### config.mk
export PLATFORM = ihp-sg13g2
export DESIGN_NAME = pipe_reg_chain
export DESIGN_NICKNAME = d
export VERILOG_FILES = /design/src/rtl/pipe_reg_chain_pkg.sv /design/src/rtl/pipe_reg_chain_stage.sv /design/src/rtl/pipe_reg_chain.sv
export SDC_FILE = /design/constraint.sdc
export NUM_CORES = 1
export LEC_CHECK = 0
export BUFFER_PORTS_ARGS = -buffer_cell sg13g2_buf_2
export CELL_PAD_IN_SITES_DETAIL_PLACEMENT = 2
export CELL_PAD_IN_SITES_GLOBAL_PLACEMENT = 2
export CORE_MARGIN = 30
export CORE_UTILIZATION = 43
export DETAILED_ROUTE_END_ITERATION = 10
export HOLD_SLACK_MARGIN = 0.03
export PLACE_DENSITY_LB_ADDON = 0.2
export SETUP_SLACK_MARGIN = 0.3
export SLEW_MARGIN = 40
export SYNTH_ARGS = -nofsm -noshare
export SYNTH_HDL_FRONTEND = slang
export SYNTH_SLANG_ARGS = --single-unit
### constraint.sdc
create_clock -name clk -period 1.76 [get_ports clk]
set_clock_uncertainty 0.2 [all_clocks]
set_input_delay 0.352 -clock clk [delete_from_list [all_inputs] [get_ports clk]]
set_output_delay 0.352 -clock clk [all_outputs]
set_load 0.05 [all_outputs]
### src/rtl/pipe_reg_chain_pkg.sv
// pipe_pkg: shared constants for the register pipeline.
//   PIPE_LOCKSTEP / PIPE_ELASTIC : values for the MODE parameter of pipe_reg_chain
//   count_width()                : bits needed to hold an occupancy of 0..depth
package pipe_pkg;

    localparam int PIPE_LOCKSTEP = 0;
    localparam int PIPE_ELASTIC  = 1;

    function automatic int count_width(input int depth);
        return $clog2(depth + 1);
    endfunction

endpackage

### src/rtl/pipe_reg_chain_stage.sv
// pipe_stage: one pipeline stage, a WIDTH-bit data register plus its valid bit.
// Ports:
//   clk, rst   : clock, synchronous active-high reset (clears valid; clears data
//                too when RESET_DATA != 0)
//   clr        : synchronous clear of the valid bit only (data kept)
//   load       : capture valid_in/data_in this cycle
//   valid_in   : valid bit of the source (previous stage or chain input)
//   data_in    : data of the source
//   valid      : registered valid bit
//   data       : registered data word
module pipe_stage #(
    parameter int WIDTH      = 8,
    parameter int RESET_DATA = 1
) (
    input  logic             clk,
    input  logic             rst,
    input  logic             clr,
    input  logic             load,
    input  logic             valid_in,
    input  logic [WIDTH-1:0] data_in,
    output logic             valid,
    output logic [WIDTH-1:0] data
);

    always_ff @(posedge clk) begin
        if (rst) begin
            valid <= 1'b0;
        end else if (clr) begin
            valid <= 1'b0;
        end else if (load) begin
            valid <= valid_in;
        end
    end

    // The data register only changes on a load; a clear leaves it alone so a
    // flush costs no data-path toggling.
    always_ff @(posedge clk) begin
        if (rst && (RESET_DATA != 0)) begin
            data <= '0;
        end else if (load) begin
            data <= data_in;
        end
    end

endmodule

### src/rtl/pipe_reg_chain.sv
// pipe_reg_chain: DEPTH-stage, WIDTH-bit register pipeline with per-stage valid
// bits, valid/ready flow control, synchronous flush and an occupancy count.
//   MODE = PIPE_LOCKSTEP : all stages shift together whenever the last stage can
//                          move; bubbles are kept, latency is fixed.
//   MODE = PIPE_ELASTIC  : each stage moves when it or anything downstream of it
//                          has room; bubbles collapse under stall.
// Ports:
//   clk, rst             : clock, synchronous active-high reset
//   flush                : clear all valid bits and the count (data kept)
//   in_valid/in_data     : upstream word
//   in_ready             : chain accepts the upstream word this cycle
//   out_valid/out_data   : word held in the last stage
//   out_ready            : downstream accepts the output word this cycle
//   count                : number of valid stages
//
// Handshake: a word moves across an interface on a rising edge where valid and
// ready are both 1. valid does not depend on ready; ready is a combinational
// function of out_ready and the stage valid bits (no skid buffer), so out_ready
// reaches in_ready in the same cycle.
module pipe_reg_chain
    import pipe_pkg::*;
#(
    parameter int WIDTH      = 8,
    parameter int DEPTH      = 4,
    parameter int MODE       = PIPE_ELASTIC,
    parameter int RESET_DATA = 1
) (
    input  logic                          clk,
    input  logic                          rst,
    input  logic                          flush,
    input  logic                          in_valid,
    input  logic [WIDTH-1:0]              in_data,
    output logic                          in_ready,
    output logic                          out_valid,
    output logic [WIDTH-1:0]              out_data,
    input  logic                          out_ready,
    output logic [count_width(DEPTH)-1:0] count
);

    localparam int CW = count_width(DEPTH);
    localparam logic [CW-1:0] ONE = CW'(1);

    if (DEPTH < 1) begin : g_bad_depth
        $error("pipe_reg_chain: DEPTH must be at least 1");
    end
    if (WIDTH < 1) begin : g_bad_width
        $error("pipe_reg_chain: WIDTH must be at least 1");
    end
    if ((MODE != PIPE_LOCKSTEP) && (MODE != PIPE_ELASTIC)) begin : g_bad_mode
        $error("pipe_reg_chain: MODE must be PIPE_LOCKSTEP or PIPE_ELASTIC");
    end

    logic [DEPTH-1:0] v;
    logic [DEPTH-1:0] rdy;
    logic [DEPTH-1:0] load;
    logic [WIDTH-1:0] d [DEPTH];
    logic             in_fire;
    logic             out_fire;

    if (MODE == PIPE_LOCKSTEP) begin : g_lockstep
        logic adv;
        assign adv = !v[DEPTH-1] || out_ready;
        assign rdy = {DEPTH{adv}};
    end else begin : g_elastic
        // rdy[i] = !v[i] | rdy[i+1] unrolled: stage i can move when out_ready
        // is high or any stage from i to the output is empty. Written this way
        // so no bit of rdy is computed from another bit of rdy.
        always_comb begin
            rdy = '0;
            for (int i = 0; i < DEPTH; i++) begin
                logic acc;
                acc = out_ready;
                for (int j = i; j < DEPTH; j++) begin
                    acc = acc || !v[j];
                end
                rdy[i] = acc;
            end
        end
    end

    // Nothing loads during reset or flush; that is what keeps the input word
    // of a flush cycle out of the chain.
    assign load     = rdy & {DEPTH{!(rst || flush)}};
    assign in_ready = load[0];
    assign in_fire  = in_valid && in_ready;

    assign out_valid = v[DEPTH-1];
    assign out_data  = d[DEPTH-1];
    assign out_fire  = out_valid && out_ready;

    for (genvar i = 0; i < DEPTH; i++) begin : g_stage
        logic             src_v;
        logic [WIDTH-1:0] src_d;

        if (i == 0) begin : g_head
            assign src_v = in_valid;
            assign src_d = in_data;
        end else begin : g_body
            assign src_v = v[i-1];
            assign src_d = d[i-1];
        end

        pipe_stage #(
            .WIDTH      (WIDTH),
            .RESET_DATA (RESET_DATA)
        ) u_stage (
            .clk      (clk),
            .rst      (rst),
            .clr      (flush),
            .load     (load[i]),
            .valid_in (src_v),
            .data_in  (src_d),
            .valid    (v[i]),
            .data     (d[i])
        );
    end

    // in_fire and out_fire together leave the count unchanged. A word leaving
    // on a flush cycle is still delivered; the count is cleared regardless.
    always_ff @(posedge clk) begin
        if (rst || flush) begin
            count <= '0;
        end else if (in_fire && !out_fire) begin
            count <= count + ONE;
        end else if (!in_fire && out_fire) begin
            count <= count - ONE;
        end
    end

endmodule

==> results of run 1 <==
==> cells by family (layout without fill, tap and decap cells) <==
kind of cell,Yosys count,after routing,share of synthesized area (%)
and+or+nand+nor,68,68,18.59
DFF,39,39,58.60
muxes,25,25,13.91
AOI/OAI and AO/OA,15,15,4.729
buffers and inverters,11,47,3.506
other,1,39,0.2226
xor gates and xnor gates,1,1,0.4452
==> through the flow <==
stage / setup WS [ns] / cells / utilization, %
floorplan: 0.3037 / 198 / -
global placement: 0.2764 / 222 / 51.72
detailed placement: 0.1985 / 222 / 51.72
CTS: 0.3014 / 234 / 53.91
global route: 0.3043 / 234 / 53.96
finish: 0.3664 / 234 / 53.96
==> cells in the mapped netlist, types with 2 or more instances <==
| library cell | instances |
|---|---|
| dfrbpq_1 | 39 |
| nor2b_1 | 29 |
| mux2_1 | 25 |
| nor2_1 | 9 |
| nand2b_1 | 8 |
| o21ai_1 | 8 |
| nand2_1 | 7 |
| a21oi_1 | 3 |
| buf_1 | 3 |
| buf_4 | 3 |
| inv_1 | 3 |
| nor3_1 | 3 |
| or2_1 | 3 |
| a21oi_2 | 2 |
| and3_1 | 2 |
| nand3_1 | 2 |
==> worst max-delay path, cell delays in order (launching register included) <==
cell and delay, ns:
dfrbpq_1 0.23, and3_2 0.19, a21oi_2 0.08, buf_4 0.12
==> flip-flops by register name, summed over array words and instances, names as in the netlist <==
| register | cells |
|---|---|
| count | 3 |
| g_stage.u_stage.data | 32 |
| g_stage.u_stage.valid | 4 |
==> per-layer routing <==
metal   vias to the layer above  GRT usage, %
Metal5                        -             0
Metal4                        0             0
Metal3                        6         6.198
Metal2                      517         9.095
Metal1                      673             -
==> power groups by stage <==
| stage | logic (uW) | clock network [uW] | registers [uW] |
|---|---|---|---|
| after floorplan | 76.7 | 0 | 1270 |
| after global placement | 99.8 | 0 | 1260 |
| after detailed placement | 104 | 0 | 1260 |
| after CTS | 106 | 395 | 1250 |
| after global routing | 117 | 431 | 1250 |
| final | 106 | 380 | 1250 |
==> final timing paths <==
kind	startpoint	endpoint	slack, ns	cells past startpoint
hold / removal	in_data[0]	g_stage[0].u_stage.data[0]	0.09	3
setup / recovery	g_stage[1].u_stage.valid	in_ready	0.37	3
hold reg to reg	g_stage[0].u_stage.valid	g_stage[1].u_stage.valid	0.10	2
setup reg to reg	g_stage[3].u_stage.valid	g_stage[2].u_stage.data[5]	0.39	5
==> layout make-up <==
cell class	instances	area, um2	share of cell area (%)
clock buffers	9	130.6	3.369
clock inverters	1	5.443	0.1404
inverters	3	16.33	0.4212
multi-input cells	109	1232	31.77
flip-flops and latches	39	1911	49.27
tie cells	39	283.0	7.300
repair buffers	34	299.4	7.721
==> timing repair <==
action / 4_1_cts / 5_1_grt
gates resized for setup: 1 / 2
endpoints found under the setup margin: 1 / 8
pin swaps: 0 / 1
setup buffers: 2 / 0
==> flow_summary.ini, run 1 <==
[outcome]
status = complete, no violations

[timing]
rsz0062_at_grt = no
setup_viol = 0
fin_crit_ns = 1.394
final_max_slew_viol_count = 0
relSlewSlack_pct = 90.91
drv_fanout = 0
tns_ns = 0
post-route-period-util_pct = 79.18
finalHoldViolations = 0
whs_ns = 0.08814
worstMarginPinSlew_ns = 0.2279
fmax_ghz = 0.7175

[clocking]
clkSinkCount = 39
tritoncts = done
cts_hold_buf = 0
clkTransAtPathRegs_ns = 0.04
cts_root_buf = buf_4
htreeDepth = 3
cts_made_buffers = 9
clock_latency_ns = 0.22
clockBufferDepth = 2

[power_and_ir_drop]
ir_drop_v = 0.004002
internal-power_uw = 1475
p_leak_uw = 0.2156
pwr-share-seq_pct = 72.0
pwr_density_cell_mw_per_mm2 = 447.1
clkPwrFrac_pct = 21.9
sw_frac_of_total_pct = 14.89
switchingPower_uw = 258.2
finalPower_uw = 1734
pwr-share-comb_pct = 6.1

[setup_path]
cp.arrival_ns = 0.84
cp_max_fo = 5
worst_setup_path_start_kind = flop
critPathKind = reg2out
crit_required_ns = 1.21
crit_path_end_kind = output pin

[floorplanning]
boundaryPins = 26
fp-row-count = 22
coreArea_mm2 = 0.007185
tap_cells = 0
die_h_um = 147.1
dieWidth_um = 147.1
start_util_pct = 45.38
fp.dieArea_mm2 = 0.02163

[global_routing]
antenna_found_initial = 0
grt_pass1_wl_um = 8906
grt-ovfl-total = 0
grt_max_degree = 9
globalRouteTotalUtil_pct = 3.746
grt_pass1_vias = 1426

[route]
drt_drc_violations_left = 0
via_count = 1196
metal2Wirelength_um = 2998
wl_um = 5488
wl_metal3_um = 2459
avgRoutedWirePerCell_um = 23.45
first_iter_violations = 36
wl_metal4_um = 30
drt-vias-per-instance = 5.111
top_layer = Metal4
drtAntennaViolNets = 0
drtPass1Iterations = 4

[layout]
area_delta_synth_final_pct = 18.92
layout_common_cells = 39 x dfrbpq_1, 39 x tiehi, 29 x nor2b_1
fin_area_mm2 = 0.003877
finalNetCount = 248
n_antenna_cell = 0
layout-drive-gt1-share_pct = 17.95
fillers = 449

[worst_hold_path]
hp-class = in2reg

[placed_design]
port_buffers = 25
post_dp_cell_area_mm2 = 0.003716
dp_hpwl_um = 4394
gp_congestion = 0.4948

[synthesis]
synth_top_area_share_pct = 58.60
synth_area_leaders = dfrbpq_1 59%, mux2_1 14%, nor2b_1 8.1%
syn_area_mm2 = 0.003260
syn_area_per_cell_um2 = 20.38
ys.flop_type = dfrbpq_1
ys_seq_elements = 39
yosysWarnings = 1
synth.largest_area_cell = dfrbpq_1
synthCells = 160
ys_seq_area_share_pct = 58.60
ys_types = 27

[job]
cap_violations = 0
Power figures use the tool's default switching activity.
==> run 2, diff against run 1 <==
--- a/config.mk
+++ b/config.mk
@@ -9,7 +9,7 @@
 export CELL_PAD_IN_SITES_DETAIL_PLACEMENT = 2
 export CELL_PAD_IN_SITES_GLOBAL_PLACEMENT = 2
 export CORE_MARGIN = 30
-export CORE_UTILIZATION = 43
+export CORE_UTILIZATION = 40
 export DETAILED_ROUTE_END_ITERATION = 10
 export HOLD_SLACK_MARGIN = 0.03
 export PLACE_DENSITY_LB_ADDON = 0.2
==> constraint.sdc (replaced) <==
create_clock -name clk -period 1.35 [get_ports clk]
set_clock_uncertainty 0.2 [all_clocks]
set_input_delay 0.27 -clock clk [delete_from_list [all_inputs] [get_ports clk]]
set_output_delay 0.27 -clock clk [all_outputs]
set_load 0.05 [all_outputs]
==> flow_summary.ini, run 2 (synthesized netlist as in run 1, its figures left out) <==
[floorplanning]
start_util_pct = 41.78
boundaryPins = 26
fp-row-count = 23
die_h_um = 150.3
tap_cells = 0
fp.dieArea_mm2 = 0.02259
coreArea_mm2 = 0.007804
dieWidth_um = 150.3

[clocking]
clock_latency_ns = 0.23
htreeDepth = 3
clockBufferDepth = 2
cts_root_buf = buf_4
tritoncts = done
cts_made_buffers = 9
clkSinkCount = 39
clkTransAtPathRegs_ns = 0.05

[route]
drt-vias-per-instance = 5.216
first_iter_violations = 60
metal2Wirelength_um = 4337
wl_metal3_um = 2792
drt_drc_violations_left = 0
avgRoutedWirePerCell_um = 27.88
via_count = 1403
wl_metal4_um = 369
drtAntennaViolNets = 0
drtPass1Iterations = 4
wl_um = 7499

[setup_path]
cp_cell_sequence = nor2b_2 -> buf_8 -> a21oi_2 -> buf_1 -> buf_1 -> buf_2 -> buf_8 -> buf_16 -> o21ai_1
cp_max_fo = 7
cp.arrival_ns = 1.24
slowest_delay_ns = 0.20
critPathBufInv = 6
critPathKind = reg2reg
crit_path_end_kind = flop
critPathTopFamily = buffers and inverters
slowest_stage = dfrbpq_2
worst_setup_path_start_kind = flop
crit_required_ns = 1.23

[placed_design]
place.detailed.instances = 225
gp_congestion = 0.5005
port_buffers = 25
post_dp_cell_area_mm2 = 0.003770
dp_hpwl_um = 4674
place_ws_ns = 0.001394

[job]
cap_violations = 0

[outcome]
status = finished with violations
violations = negative setup slack

[timing]
tns_ns = -0.006771
worstMarginPinSlew_ns = 0.1700
fmax_ghz = 0.7370
drv_fanout = 0
relSlewSlack_pct = 93.22
fin_crit_ns = 1.357
setup_viol = 1
rsz0062_at_grt = yes
fin_ws_ns = -0.006771
final_max_slew_viol_count = 0
finalHoldViolations = 0
whs_ns = 0.06525
post-route-period-util_pct = 100.5

[power_and_ir_drop]
switchingPower_uw = 389.7
clkPwrFrac_pct = 24.0
ir_drop_v = 0.006897
pwr_density_cell_mw_per_mm2 = 520.9
pwr-share-comb_pct = 8.3
internal-power_uw = 2017
p_leak_uw = 0.2306
sw_frac_of_total_pct = 16.20
pwr-share-seq_pct = 67.7

[layout]
layout-drive-gt1-share_pct = 26.77
layout_common_cells = 39 x tiehi, 33 x dfrbpq_1, 28 x nor2b_1
n_antenna_cell = 0
largest_reg_flops = 32
mostFrequentLayoutCell = tiehi
seq_area_mm2 = 0.001921
finalNetCount = 277
area_delta_synth_final_pct = 41.68
regMostFlops = g_stage.u_stage.data
fillers = 448
fin_area_mm2 = 0.004619
reg.largest.list = g_stage.u_stage.data (32), g_stage.u_stage.valid (4), count (3)
instances_no_fill = 269
multi_input_area_mm2 = 0.001281

[global_routing]
grt_max_degree = 9
globalRouteTotalUtil_pct = 4.269
grt_pass1_vias = 1497
grt-ovfl-total = 0
grt_pass1_wl_um = 10260
antenna_found_initial = 0

[worst_hold_path]
hp-class = in2reg
==> run 2: layer usage <==
metal / global-route usage [%] / part of all wire [%] / vias to the layer above
Metal5: 0 / 0 / -
Metal4: 0.2259 / 4.9 / 0
Metal3: 5.984 / 37 / 33
Metal2: 11.54 / 58 / 629
Metal1: - / - / 741
==> run 2: path summary, 6_finish.rpt <==
kind / cells after the start / endpoint / startpoint / slack (ns)
setup reg to reg: 9 / g_stage[0].u_stage.data[0] / g_stage[3].u_stage.valid / -0.007
hold reg to reg: 1 / g_stage[2].u_stage.data[1] / g_stage[1].u_stage.data[1] / 0.12
setup / recovery: 9 / g_stage[0].u_stage.data[0] / g_stage[3].u_stage.valid / -0.007
hold / removal: 3 / g_stage[0].u_stage.valid / in_valid / 0.07
==> run 2: area by class of cell <==
cell class,instances,area share [%]
tie,39,6.127
multi-input combinational,109,27.73
clock buffer,15,3.771
clock inverter,1,0.1178
timing repair buffer,63,20.31
inverter,3,0.3535
sequential,39,41.59
==> run 2: metrics by stage <==
stage / power, uW / util [%]
final: 2406 / 59.20
after global routing: 2475 / 59.20
after CTS: 2393 / 56.24
after detailed placement: 1788 / 48.31
after global placement: 1781 / 48.31
after floorplan: 1758 / -
==> run 2: timing repair <==
item / 4_1_cts / 5_1_grt
pin swaps: 16 / 7
hold endpoints to repair: 8 / 0
hold buffers: 8 / 0
setup buffers: 11 / 9
setup endpoints to repair: 40 / 50
gates cloned: 0 / 0
resized for setup: 28 / 26
==> run 2: power groups by stage <==
stage | registers (uW) | logic (uW) | clock network (uW)
floorplan | 1650 | 107 | 0
global placement | 1640 | 136 | 0
detailed placement | 1650 | 141 | 0
CTS | 1630 | 182 | 583
global route | 1630 | 216 | 630
finish | 1630 | 201 | 577
==> run 2: worst register-to-register path, stage delays in order, from the launching register on <==
cell and delay [ns]:
dfrbpq_2 0.20, nor2b_2 0.13, buf_8 0.09, a21oi_2 0.08
buf_1 0.09, buf_1 0.06, buf_2 0.07, buf_8 0.09
buf_16 0.08, o21ai_1 0.12
